`src/rtl/pipeline_hazard_ctrl_pkg.sv`:
```
// Shared types and constants for the pipeline hazard controller.
package pipe_ctrl_pkg;

  typedef enum logic [1:0] {
    BOOT     = 2'd0,
    RUN      = 2'd1,
    MEM_WAIT = 2'd2,
    FAULT    = 2'd3
  } state_e;

  localparam logic [4:0] REG_ZERO = 5'd0;

endpackage

```
`src/rtl/pipeline_hazard_ctrl_sat_counter.sv`:
```
// Saturating up-counter used for the stall/flush performance counters.
module sat_counter #(
  parameter int CNT_W = 32
) (
  input  logic             clk,
  input  logic             reset,
  input  logic             inc,
  output logic [CNT_W-1:0] count
);

  logic [CNT_W-1:0] count_q;

  always_ff @(posedge clk or posedge reset) begin
    if (reset)
      count_q <= '0;
    else if (inc && (count_q != {CNT_W{1'b1}}))
      count_q <= count_q + {{(CNT_W-1){1'b0}}, 1'b1};
  end

  assign count = count_q;

endmodule

```
`src/rtl/pipeline_hazard_ctrl.sv`:
```
// Pipeline register sequencing: boot hold, load-use interlock, redirect flush,
// data-memory wait with timeout fault, plus saturating stall/flush counters.
module pipeline_hazard_ctrl
  import pipe_ctrl_pkg::*;
#(
  parameter int BOOT_CYCLES = 2,
  parameter int MEM_TIMEOUT = 16,
  parameter int CNT_W       = 32
) (
  input  logic             clk,
  input  logic             reset,
  input  logic [4:0]       ifid_rs1,
  input  logic [4:0]       ifid_rs2,
  input  logic             ifid_uses_rs2,
  input  logic [4:0]       idex_rd,
  input  logic             idex_memread,
  input  logic             ex_redirect,
  input  logic             mem_busy,
  output logic             pc_write,
  output logic             pc_src,
  output logic             ifid_write,
  output logic             ifid_flush,
  output logic             idex_write,
  output logic             idex_flush,
  output logic             back_write,
  output logic             fault,
  output logic [CNT_W-1:0] stall_cnt,
  output logic [CNT_W-1:0] flush_cnt
);

  localparam int BW = $clog2(BOOT_CYCLES + 1);
  localparam int TW = $clog2(MEM_TIMEOUT + 1);

  state_e          state_q, state_d;
  logic [BW-1:0]   boot_q, boot_d;
  logic [TW-1:0]   wait_q, wait_d;
  logic            load_use;
  logic            run_rules;

  assign load_use = idex_memread && (idex_rd != REG_ZERO) &&
                    ((idex_rd == ifid_rs1) || (ifid_uses_rs2 && (idex_rd == ifid_rs2)));

  always_ff @(posedge clk or posedge reset) begin
    if (reset) begin
      state_q <= BOOT;
      boot_q  <= BW'(BOOT_CYCLES - 1);
      wait_q  <= '0;
    end else begin
      state_q <= state_d;
      boot_q  <= boot_d;
      wait_q  <= wait_d;
    end
  end

  always_comb begin
    state_d    = state_q;
    boot_d     = boot_q;
    wait_d     = wait_q;
    pc_write   = 1'b0;
    pc_src     = 1'b0;
    ifid_write = 1'b0;
    ifid_flush = 1'b0;
    idex_write = 1'b0;
    idex_flush = 1'b0;
    back_write = 1'b0;
    run_rules  = 1'b0;

    case (state_q)
      BOOT: begin
        ifid_flush = 1'b1;
        idex_write = 1'b1;
        idex_flush = 1'b1;
        back_write = 1'b1;
        if (boot_q == '0) state_d = RUN;
        else              boot_d  = boot_q - BW'(1);
      end
      RUN: run_rules = 1'b1;
      MEM_WAIT: begin
        // wait_q holds the busy cycles still allowed before the fault edge
        if (mem_busy) begin
          if (wait_q == '0) state_d = FAULT;
          else              wait_d  = wait_q - TW'(1);
        end else begin
          state_d   = RUN;
          run_rules = 1'b1;
        end
      end
      default: ;
    endcase

    if (run_rules) begin
      if (mem_busy) begin
        state_d = MEM_WAIT;
        wait_d  = TW'(MEM_TIMEOUT - 2);
      end else if (ex_redirect) begin
        pc_write   = 1'b1;
        pc_src     = 1'b1;
        ifid_write = 1'b1;
        ifid_flush = 1'b1;
        idex_write = 1'b1;
        idex_flush = 1'b1;
        back_write = 1'b1;
      end else if (load_use) begin
        idex_write = 1'b1;
        idex_flush = 1'b1;
        back_write = 1'b1;
      end else begin
        pc_write   = 1'b1;
        ifid_write = 1'b1;
        idex_write = 1'b1;
        back_write = 1'b1;
      end
    end
  end

  assign fault = (state_q == FAULT);

  sat_counter #(.CNT_W(CNT_W)) u_stall_cnt (
    .clk   (clk),
    .reset (reset),
    .inc   (((state_q == RUN) || (state_q == MEM_WAIT)) && !pc_write),
    .count (stall_cnt)
  );

  sat_counter #(.CNT_W(CNT_W)) u_flush_cnt (
    .clk   (clk),
    .reset (reset),
    .inc   (pc_src),
    .count (flush_cnt)
  );

endmodule

```
`config.mk`:
```
export PLATFORM = ihp-sg13g2
export DESIGN_NAME = pipeline_hazard_ctrl
export DESIGN_NICKNAME = d
export VERILOG_FILES = /design/src/rtl/pipeline_hazard_ctrl_pkg.sv /design/src/rtl/pipeline_hazard_ctrl_sat_counter.sv /design/src/rtl/pipeline_hazard_ctrl.sv
export SDC_FILE = /design/constraint.sdc
export NUM_CORES = 1
export LEC_CHECK = 0
export BUFFER_PORTS_ARGS = -buffer_cell sg13g2_buf_2
export CAP_MARGIN = 20
export CORE_MARGIN = 24
export CORE_UTILIZATION = 49
export CTS_CLUSTER_SIZE = 7
export DETAILED_ROUTE_END_ITERATION = 10
export PLACE_DENSITY = 0.75
export SETUP_SLACK_MARGIN = 0.1
export SKIP_LAST_GASP = 1
export SYNTH_ARGS = -nofsm -noshare
export SYNTH_HDL_FRONTEND = slang
export SYNTH_SLANG_ARGS = --single-unit
```
`constraint.sdc`:
```
create_clock -name clk -period 1.7 [get_ports clk]
set_input_delay 0.085 -clock clk [delete_from_list [all_inputs] [get_ports clk]]
set_output_delay 0.085 -clock clk [all_outputs]
set_load 0.005 [all_outputs]
```
## Yosys cells after proc, flatten, opt, wreduce, memory -nomap -nowiden

Index checks and enable logic that the tools add are counted.

| operators by class | value |
|---|---|
| add/sub/neg operators | 4 |
| equal/unequal tests | 7 |
| multiplexer cells | 30 |
| bitwise operators | 1 |
| reduce and logical (&&, ||, !) cells | 14 |

Operators by type and width:

| operator | count |
|---|---|
| 32-bit by 1-bit adder with 32-bit output, second input constant | 2 |
| 32-bit inequality test, second input constant | 2 |
| 5-bit two-way mux | 5 |
| 1-bit two-way mux | 18 |
| 5-bit equality test | 2 |
| 2-bit two-way mux | 5 |
| 1-bit logical AND | 6 |
| 5-bit logical NOT | 1 |
| 5-bit nonzero test | 1 |
| 5-bit by 1-bit subtractor with 5-bit output, second input constant | 1 |
| 2-bit equality test, second input constant | 2 |
| 2-bit logical NOT | 2 |
| 2-bit case mux with 2 select lines | 1 |
| 2-bit by 1-bit equality test with 1-bit output, second input constant | 1 |
| 1-bit logical OR | 2 |
| 1-bit case mux with 2 select lines | 1 |
| 2-bit AND reduction | 1 |
| 2-bit by 1-bit subtractor with 2-bit output, second input constant | 1 |
| 1-bit logical NOT | 1 |
| 1-bit NOT | 1 |

| word-level totals | value |
|---|---|
| flip-flop bits (word level) | 73 |
| input bits | 21 |
| output and inout port bits | 72 |
| logic and storage cells | 61 |

## Longest topological paths before layout

Gate-level depths: netlist of the first run.

| depth | value |
|---|---|
| word-level depth | 11 |
| depth in mapped cells | 8 |
| depth with buffers taken out | 6 |

## Cells and area by module

Synthesis of the first run repeated with hierarchy kept, for this count alone.

| second synthesis, totals | value |
|---|---|
| cells, all modules | 406 |
| area, all modules | 6901.9 um2 |

Modules (own cells, without submodules):

| module | instances | cells each | area each (um2) | seq. area each (um2) |
|---|---|---|---|---|
| sat_counter | 2 | 160 | 2841.4 | 1567.6 |
| pipeline_hazard_ctrl | 1 | 86 | 1219.2 | 440.9 |

## Worst setup path after synthesis of the first run

No wires, ideal clock.

| timing path | value |
|---|---|
| kind | reg-to-reg |
| start | reg state_q[0] |
| end | reg u_flush_cnt.count_q[30] (netlist: u_flush_cnt.count[30]) |
| library setup time | 122 ps |
| arrival time | 1432 ps |
| required time | 1578 ps |
| path slack | 146 ps |
| stages on the path, launching flop included | 8 |
| path buffers | 1 |
| period minus slack after synthesis | 1554 ps |
| cell sequence | dfrbpq_1 > xor2_1 > and3_1 > buf_4 > nand4_1 > nor3_2 > and3_1 > mux2_1 |

| on the way | value |
|---|---|
| longest elaborated chain between the ends | 4 |
| elaborated cells on any way between the ends | 5 |
| classes of those cells | eq/ne: 2; mux: 2; reduce/logical: 1 |

Ends and longest elaborated chain:

| element | RTL line | source |
|---|---|---|
| start: declaration | pipeline_hazard_ctrl.sv:34 | `state_e state_q, state_d;` |
| start signal: assignment | pipeline_hazard_ctrl.sv:49 | `state_q <= state_d;` |
| 2-bit equality test or 2-bit by 1-bit equality test with 1-bit output (tied branches) | pipeline_hazard_ctrl.sv:68 | `case (state_q)` |
| 1-bit case mux with 2 select lines * | pipeline_hazard_ctrl.sv:68 |  |
| 1-bit two-way mux * | pipeline_hazard_ctrl.sv:91 | `if (run_rules) begin` |
| named net pc_src | pipeline_hazard_ctrl.sv:20 | `output logic pc_src,` |
| 1-bit logical AND * | pipeline_hazard_ctrl_sat_counter.sv:16 | `else if (inc && (count_q != {CNT_W{1'b1}}))` |
| end signal: assignment | pipeline_hazard_ctrl_sat_counter.sv:17 | `count_q <= count_q + {{(CNT_W-1){1'b0}}, 1'b1};` |
| end: declaration | pipeline_hazard_ctrl_sat_counter.sv:11 | `logic [CNT_W-1:0] count_q;` |

The timed path passes the listed nets; every way through them passes the cells marked *.
A chain may end at the register's enable or synchronous reset.

## Worst setup path after layout of the first run

| timing path | value |
|---|---|
| start | reg u_flush_cnt.count_q[16] (netlist: u_flush_cnt.count[16]) |
| end | reg u_flush_cnt.count_q[4] (netlist: u_flush_cnt.count[4]) |

| on the way | value |
|---|---|
| longest elaborated chain between the ends | 2 |

Ends and longest elaborated chain:

| element | RTL line |
|---|---|
| 32-bit inequality test | pipeline_hazard_ctrl_sat_counter.sv:16 |
| 1-bit logical AND | pipeline_hazard_ctrl_sat_counter.sv:16 |

Every way passes these cells.

==> flow_summary.toml, run 1 <==
[yosys]
synth.area.top_cells = "dfrbpq_1 55%, xnor2_1 11%, nand4_1 4.5%, xor2_1 3.8%, nand3_1 3.3%"
synth_largest_area_cell = "dfrbpq_1"
synthMuxAreaShare_pct = 0.5559
synth_xor_xnor_area_share_pct = 14.68
synth_comb_area_leader = "simple AND/OR/NAND/NOR gates"
ys.flop_type = "dfrbpq_1"
synth_compound_area_share_pct = 4.306
ys_ff_latch = 73
yosysWarnings = 1
syn_nets = 369
synth_top_area_share_pct = 54.78
synth_common_cells = "73 x dfrbpq_1, 49 x xnor2_1, 27 x nand4_1"
synth_seq_area_share_pct = 54.78
syn-cell-area_mm2 = 0.006528
synth_simple_gate_area_share_pct = 23.37
avgSynthCellArea_um2 = 18.76
synth_cell_types = 28
netlist_instances = 348
synth.most_common_cell = "dfrbpq_1"

[sta]
worstMarginPinSlew_ns = 0.2772
rsz0062_at_grt = "false"
fin_skew_ns = 0.005176
fin_setup_tns_ns = 0
finalMaxSlewViolations = 0
slew_headroom_pct = 88.94
fmaxAchievable_mhz = 672.1
period_minus_slack_ns = 1.488
drv_fanout = 1
holdWs_ns = 0.02126
finalHoldViolCount = 0
setup_violations = 0
layout_worst_path_cycle_share_pct = 87.52

[floorplan]
io_pins = 93
fp.dieH_um = 163.4
core_mm2 = 0.01263
die_width_um = 163.4
num_rows = 29
nWellTaps = 0
start_util_pct = 51.70
dieArea_mm2 = 0.02671

[layout]
num_antenna_cells = 0
nets = 494
final.fill_count = 645
drive_gt1_share_pct = 24.69
fin_cells = 478
fin_area_mm2 = 0.007923
area_growth_pct = 21.37

[critical_path]
worstPathRequired_ns = 1.90
cp_common_cell = "nand4_1"
r2r_slack_ns = 0.21
critPathKind = "flip-flop to flip-flop"
worst-path-buf-inv = 0
cpPeakStageDelay_ns = 0.30
crit_path_start_kind = "flip-flop"
end_kind = "flip-flop"
rr_worst_depth = 6
path_depth = 6
critPathTopFamily = "simple AND/OR/NAND/NOR gates"
cp_cell_sequence = "and4_1 -> nand4_1 -> nor4_2 -> nor2_1 -> nand4_1 -> xnor2_1"
arrival_ns = 1.69
cp_slowest_cell = "nor4_2"
worstPathMaxFanout = 5

[detailed_routing]
drt_pass1_iterations = 4
avgRoutedWirePerCell_um = 26.28
drcViolationCount = 0
ant_nets = 0
drt_wl_total_um = 12560
drt-initial-drc-count = 198
num_vias = 2901
avgViaCountPerCell = 6.069

[global_route]
grt_max_degree = 17
antenna_found_initial = 0
grt_use_total_pct = 6.479
grt-ovfl-total = 0
grt_pass1_vias = 2954
grt_pass1_wl_um = 19320

[place]
gp_congestion = 0.5659
portBuffers = 92
dpl.hpwl_um = 10100
place_area_mm2 = 0.007435
dpl.cell_count = 451

[clock_network]
clock-root-buffer = "buf_4"
clkSinkCount = 73
cts_tree = "built"
cts_buffers = 17
clk_pin_slew_ns = 0.03
insertion_delay_ns = 0.33
clock_tree.buffer_depth = 2
htreeDepth = 4

[power_and_ir_drop]
power_density_mw_per_mm2 = 532.6
power_mw = 4.220
p_leak_nw = 340.6
ir_drop_v = 0.007611

[flow_run]
maxCapViolCount = 0

[min_path]
holdCritPathClass = "input port to flip-flop"
worstHoldPathCells = 3

[run_status]
status = "finished, violations left"
violations = "fanout limit"
logic make-up (layout without fill, tap and decap cells):
kind of cell	Yosys count	count (layout)
XOR/XNOR	66	66
flip-flops	73	73
multiplexers	2	2
AO/OA/AOI/OAI	28	28
buffers and inverters	22	152
AND/OR/NAND/NOR	157	157
worst register-to-register path, delay by kind of cell (launching register included):
kind          cells  stage delay, ns
xor+xnor          1            0.09
flops             1            0.23
simple gates      5            1.05
power breakdown:
part / total, mW / switching, mW / internal, mW
combinational: 0.418 / 0.214 / 0.204
clock: 1.17 / 0.446 / 0.720
sequential: 2.63 / 0.113 / 2.52
worst paths after layout:
check                                      start               endpoint
max                        u_flush_cnt.count[16]   u_flush_cnt.count[4]
min                                     mem_busy   u_stall_cnt.count[4]
max reg2reg                u_flush_cnt.count[16]   u_flush_cnt.count[4]
min reg2reg                            wait_q[4]              wait_q[4]
max in group asynchronous                  reset              wait_q[4]
min in group asynchronous                  reset  u_flush_cnt.count[10]
cells in the final DEF, fill, tap and decap left out, types with 4 or more instances in the layout:
cell type  Yosys  routed
and2_1        16      16
buf_8          0      16
inv_1          9      16
a21o_1         4       4
o21ai_1       11      11
and4_1         6       6
nor2b_1        4       4
nand3_1       24      24
a22oi_1        4       4
buf_1         12      25
buf_2          0      94
nand4_1       27      27
a21oi_1        8       8
or2_1          5       5
xor2_1        17      17
nor2_1        15      13
nand2_1       21      21
dfrbpq_1      73      73
and3_1         8       8
nand2b_1       8       8
nor3_2         2       4
xnor2_1       49      49
nor3_1         9       7
routing by layer:
metal	GRT usage (%)	vias to the layer above	share of wire, %	wire length, um
Metal1	-	1530	-	-
Metal2	16.38	1302	53	6611
Metal3	10.11	69	44	5570
Metal4	0.1194	0	3.0	381
Metal5	0	-	0	0
sequential cells by signal, summed over array words and instances, names as in the netlist:
register and count:
u_stall_cnt.count 32, state_q 2, u_flush_cnt.count 32, boot_q 2, wait_q 5
metrics by stage:
step | setup slack, ns | util [%]
final | 0.2121 | 62.74
after floorplan | 0.1360 | -
after global routing | 0.1019 | 62.74
after detailed placement | 0.1045 | 58.88
after global placement | 0.1868 | 58.88
after CTS | 0.09678 | 62.37
timing repair:
item | in CTS | in global routing
endpoints found under the setup margin | 2 | 26
pin swaps | 0 | 2
hold buffers | 0 | 0
setup buffers | 0 | 3
resized for setup | 1 | 5
final cells by class:
cell class	count	area [um2]	share of cell area [%]
clock buffers	17	391.9	4.946
clock inverters	7	38.10	0.4809
inverters	9	48.99	0.6183
multi-input cells	253	2834	35.77
flip-flops and latches	73	3576	45.13
repair buffers	119	1034	13.05
(Power assumes the default switching activity.)
==> run 2, diff against run 1 <==
Settings changed: CORE_ASPECT_RATIO from default to 0.9.
==> flow_summary.toml, run 2 (synthesized netlist as in run 1, its figures left out) <==
[layout]
drive_gt1_share_pct = 23.86
layout_commonest_cell = "buf_2"
fin_cells = 482
area_growth_pct = 21.76
final_cell_mix = "93 x buf_2, 73 x dfrbpq_1, 49 x xnor2_1, 28 x buf_1, 27 x nand4_1"
nets = 498
num_antenna_cells = 0
final.fill_count = 655

[floorplan]
core_mm2 = 0.01285
io_pins = 93
dieArea_mm2 = 0.02672
num_rows = 28
nWellTaps = 0
die_width_um = 169.7
fp.dieH_um = 157.5
start_util_pct = 50.79

[critical_path]
worstPathRequired_ns = 1.92
critPathLaunch = "state_q[0]"
cp_slowest_cell = "nor3_2"
rr_worst_depth = 8
cp_cell_sequence = "xor2_1 -> and3_1 -> nand4_1 -> buf_4 -> buf_1 -> nor3_2 -> nand4_1 -> xnor2_1"
critPathKind = "flip-flop to flip-flop"
end_kind = "flip-flop"
cpPeakStageDelay_ns = 0.20
worst-path-buf-inv = 2
r2r-start = "state_q[0]"
crit_path_start_kind = "flip-flop"
cp_common_cell = "nand4_1"
path_depth = 8
critPathTopFamily = "simple AND/OR/NAND/NOR gates"
arrival_ns = 1.69
worstPathMaxFanout = 6

[detailed_routing]
avgRoutedWirePerCell_um = 26.55
drt_pass1_iterations = 4
avgViaCountPerCell = 5.948
dr.max_layer_used = "Metal4"
drcViolationCount = 0
drt_wl_total_um = 12800
dr_wl_metal3_um = 5421
ant_nets = 0
wl_metal2_um = 7151
route.metal4.wl_um = 223
num_vias = 2867
drt-initial-drc-count = 184

[clock_network]
cts_tree = "built"
clk_pin_slew_ns = 0.03
insertion_delay_ns = 0.34
clock-root-buffer = "buf_4"
clock_tree.buffer_depth = 2
clkSinkCount = 73
cts_buffers = 17
htreeDepth = 4

[global_route]
antenna_found_initial = 0
grt-ovfl-total = 0
grt_use_total_pct = 6.617
grt_max_degree = 17
grt_pass1_wl_um = 19750
grt_pass1_vias = 2944

[sta]
finalHoldViolCount = 0
fin_skew_ns = 0.003454
finalMaxSlewViolations = 0
drv_fanout = 1
setup_violations = 0
period_minus_slack_ns = 1.468
fmaxAchievable_mhz = 681.4
slew_headroom_pct = 88.30
rsz0062_at_grt = "false"
worstMarginPinSlew_ns = 0.2933
fin_setup_tns_ns = 0
layout_worst_path_cycle_share_pct = 86.33

[place]
gp_congestion = 0.5467
dpl.cell_count = 455
dpl.hpwl_um = 10120
portBuffers = 92

[power_and_ir_drop]
ir_drop_v = 0.009484
power_density_mw_per_mm2 = 533.7
p_leak_nw = 354.7

[min_path]
worstHoldPathCells = 4
holdCritPathClass = "input port to flip-flop"
min_from = "ex_redirect"

[flow_run]
maxCapViolCount = 0

[run_status]
violations = "fanout limit"
status = "finished, violations left"
==> run 2: cell types whose count changed in the layout (fill, tap and decap cells not counted), sizes merged <==
cell / previous run / this run
dlygate4sd3: 0 / 1
buf: 136 / 139
==> run 2: final timing paths <==
check,endpoint,slack [ns]
worst max-delay path,u_flush_cnt.count[23],0.23
worst min-delay path,u_stall_cnt.count[4],0.01
worst max register to register,u_flush_cnt.count[23],0.23
worst min register to register,wait_q[4],0.29
max in group asynchronous,wait_q[2],1.10
min in group asynchronous,u_flush_cnt.count[6],0.06
==> run 2: worst register-to-register path, stage by stage (launching register included) <==
cell and delay [ns]:
dfrbpq_1 0.18, xor2_1 0.19, and3_1 0.19, nand4_1 0.10
buf_4 0.12, buf_1 0.08, nor3_2 0.20, nand4_1 0.17
xnor2_1 0.11
==> run 2: layout make-up <==
class | count | area [um2] | area share [%]
sequential | 73 | 3576 | 44.99
clock inverter | 7 | 38.10 | 0.4793
clock buffer | 17 | 391.9 | 4.930
timing repair buffer | 123 | 1078 | 13.56
inverter | 9 | 48.99 | 0.6163
multi-input combinational | 253 | 2816 | 35.43
==> run 2: routing by layer <==
layer   vias to the layer above  global-route usage, %
Metal3                       42                  9.853
Metal2                     1295                  17.56
Metal5                        -                      0
Metal4                        0                      0
Metal1                     1530                      -
==> run 2: repair_timing <==
action,in CTS,in global routing
hold buffers,1,0
pin swaps,1,0
endpoints found under the hold margin,1,0
resized for setup,0,3
setup endpoints to repair,13,22
setup buffers,2,0
==> run 2: metrics by stage <==
stage / hold slack (ns) / power (mW) / setup WS [ns] / util, % / cell area [um2]
6_report: 0.01418 / 4.242 / 0.2324 / 61.84 / 7949
5_1_grt: 0.01639 / 4.412 / 0.09484 / 61.84 / 7949
4_1_cts: 0.006972 / 4.269 / 0.1452 / 61.72 / 7933
3_5_place_dp: 0.2818 / 3.084 / 0.01528 / 58.07 / 7464
3_3_place_gp: 0.2703 / 3.067 / 0.07988 / 58.07 / 7464
2_1_floorplan: 0.2446 / 2.875 / 0.1360 / - / 6528
==> run 2: where the power goes <==
group,internal (mW),switching [mW],total (mW)
Sequential,2.52,0.108,2.63
Clock,0.721,0.461,1.18
Combinational,0.204,0.226,0.430
==> run 3, diff against run 2 <==
Settings changed: SETUP_SLACK_MARGIN 0.1 to 0.5.
==> flow_summary.toml, run 3 (synthesized netlist as in run 1, its figures left out) <==
[detailed_routing]
avgRoutedWirePerCell_um = 25.57
drt-initial-drc-count = 194
drcViolationCount = 0
wl_metal2_um = 8061
drt_pass1_iterations = 4
avgViaCountPerCell = 5.765
num_vias = 3269
ant_nets = 0
drt_wl_total_um = 14500
dr_wl_metal3_um = 6125
route.metal4.wl_um = 314

[critical_path]
critPathKind = "flip-flop to flip-flop"
end_kind = "flip-flop"
arrival_ns = 1.59
r2r-end = "u_stall_cnt.count[7]"
r2r-start = "state_q[1]"
crit_path_start_kind = "flip-flop"
rr_worst_depth = 9
r2r_slack_ns = 0.31
worstPathRequired_ns = 1.90
worstPathMaxFanout = 8

[floorplan]
fp.dieH_um = 157.5
core_mm2 = 0.01285
dieArea_mm2 = 0.02672
io_pins = 93
start_util_pct = 50.79
num_rows = 28
die_width_um = 169.7
nWellTaps = 0

[run_status]
violations = "fanout limit"
status = "finished, violations left"

[place]
gp_congestion = 0.5677
dpl.hpwl_um = 10060
portBuffers = 92
place_area_mm2 = 0.007475

[sta]
setup_violations = 0
period_minus_slack_ns = 1.390
layout_worst_path_cycle_share_pct = 81.76
finalHoldViolCount = 0
fmaxAchievable_mhz = 719.5
slew_headroom_pct = 89.20
rsz0062_at_grt = "true"
worstMarginPinSlew_ns = 0.2708
fin_skew_ns = 0.004123
drv_fanout = 1
fin_setup_tns_ns = 0
finalMaxSlewViolations = 0

[power_and_ir_drop]
seq_power_share_pct = 58.3
intPower_mw = 3.631
p_sw_share_pct = 19.40
pwr-share-comb_pct = 13.8
pwr-share-clk_pct = 27.9
p_leak_nw = 306.8
ir_drop_v = 0.009671
power_density_mw_per_mm2 = 501.4
switching_power_mw = 0.8742

[clock_network]
clkSinkCount = 73
clock-root-buffer = "buf_4"
clock_tree.buffer_depth = 2
clk_pin_slew_ns = 0.03
cts_buffers = 17
cts_tree = "built"
htreeDepth = 4
insertion_delay_ns = 0.33

[layout]
num_antenna_cells = 0
drive_gt1_share_pct = 36.16
layout_commonest_cell = "buf_2"
fin_area_mm2 = 0.008987
final_cell_mix = "105 x buf_2, 84 x buf_1, 49 x xnor2_1, 40 x dfrbpq_1, 33 x dfrbpq_2"
nets = 575
area_growth_pct = 37.66

[global_route]
grt_pass1_vias = 3326
grt_max_degree = 17
grt_pass1_wl_um = 22050
grt_use_total_pct = 7.259
grt-ovfl-total = 0
antenna_found_initial = 0

[min_path]
holdCritPathClass = "input port to flip-flop"
worstHoldPathCells = 4
min_to = "u_stall_cnt.count[4]"
min_from = "ex_redirect"

[flow_run]
maxCapViolCount = 0
-- run 3: worst max path at each step --
stage	startpoint	to
after detailed placement	idex_rd[1]	u_stall_cnt.count[15]
final	state_q[1]	u_stall_cnt.count[7]
after global placement	idex_rd[1]	u_stall_cnt.count[30]
after CTS	state_q[1]	u_flush_cnt.count[27]
after global routing	state_q[1]	u_stall_cnt.count[7]
after floorplan	state_q[1]	u_flush_cnt.count[14]
-- run 3: per-layer routing --
metal | part of all wire (%) | track usage, %
Metal3 | 42 | 10.85
Metal5 | 0 | 0
Metal2 | 56 | 19.21
Metal4 | 2.2 | 0
-- run 3: what timing repair did --
action,in CTS,in global routing
resized for setup,61,29
setup buffers,49,32
endpoints found under the setup margin,66,72
hold buffers,2,0
endpoints found under the hold margin,3,0
pin swaps,41,33
-- run 3: metrics by stage --
step	hold slack, ns	cells	worst slack [ns]	power (mW)	utilization [%]
finish	0.03907	567	0.3101	4.506	69.92
global route	0.03553	567	0.2604	4.672	69.92
CTS	0.01432	535	0.3771	4.457	67.11
detailed placement	0.2777	452	0.1744	3.091	58.16
global placement	0.2697	452	0.2266	3.076	58.16
floorplan	0.2446	348	0.2012	2.879	-
-- run 3: critical path, cell delays in order (launching register included) --
cell and delay [ns]:
dfrbpq_2 0.20, buf_1 0.08, xnor2_1 0.11, or3_1 0.14, o21ai_1 0.09, buf_4 0.15, buf_8 0.08, buf_8 0.07
nand4_1 0.18, xnor2_1 0.15
-- run 3: layout make-up --
class                      instances  area, um2
fill                             602       3866
multi-input combinational        253       2919
inverter                           9      50.80
clock inverter                     7      38.10
timing repair buffer             200       1892
sequential                        73       3636
clock buffer                      25      450.0
-- run 3: power groups by stage --
stage | logic (mW) | clock network, mW | registers [mW]
finish | 0.622 | 1.26 | 2.63
floorplan | 0.238 | 0 | 2.64
CTS | 0.563 | 1.27 | 2.62
detailed placement | 0.425 | 0 | 2.67
global placement | 0.418 | 0 | 2.66
global route | 0.683 | 1.35 | 2.64
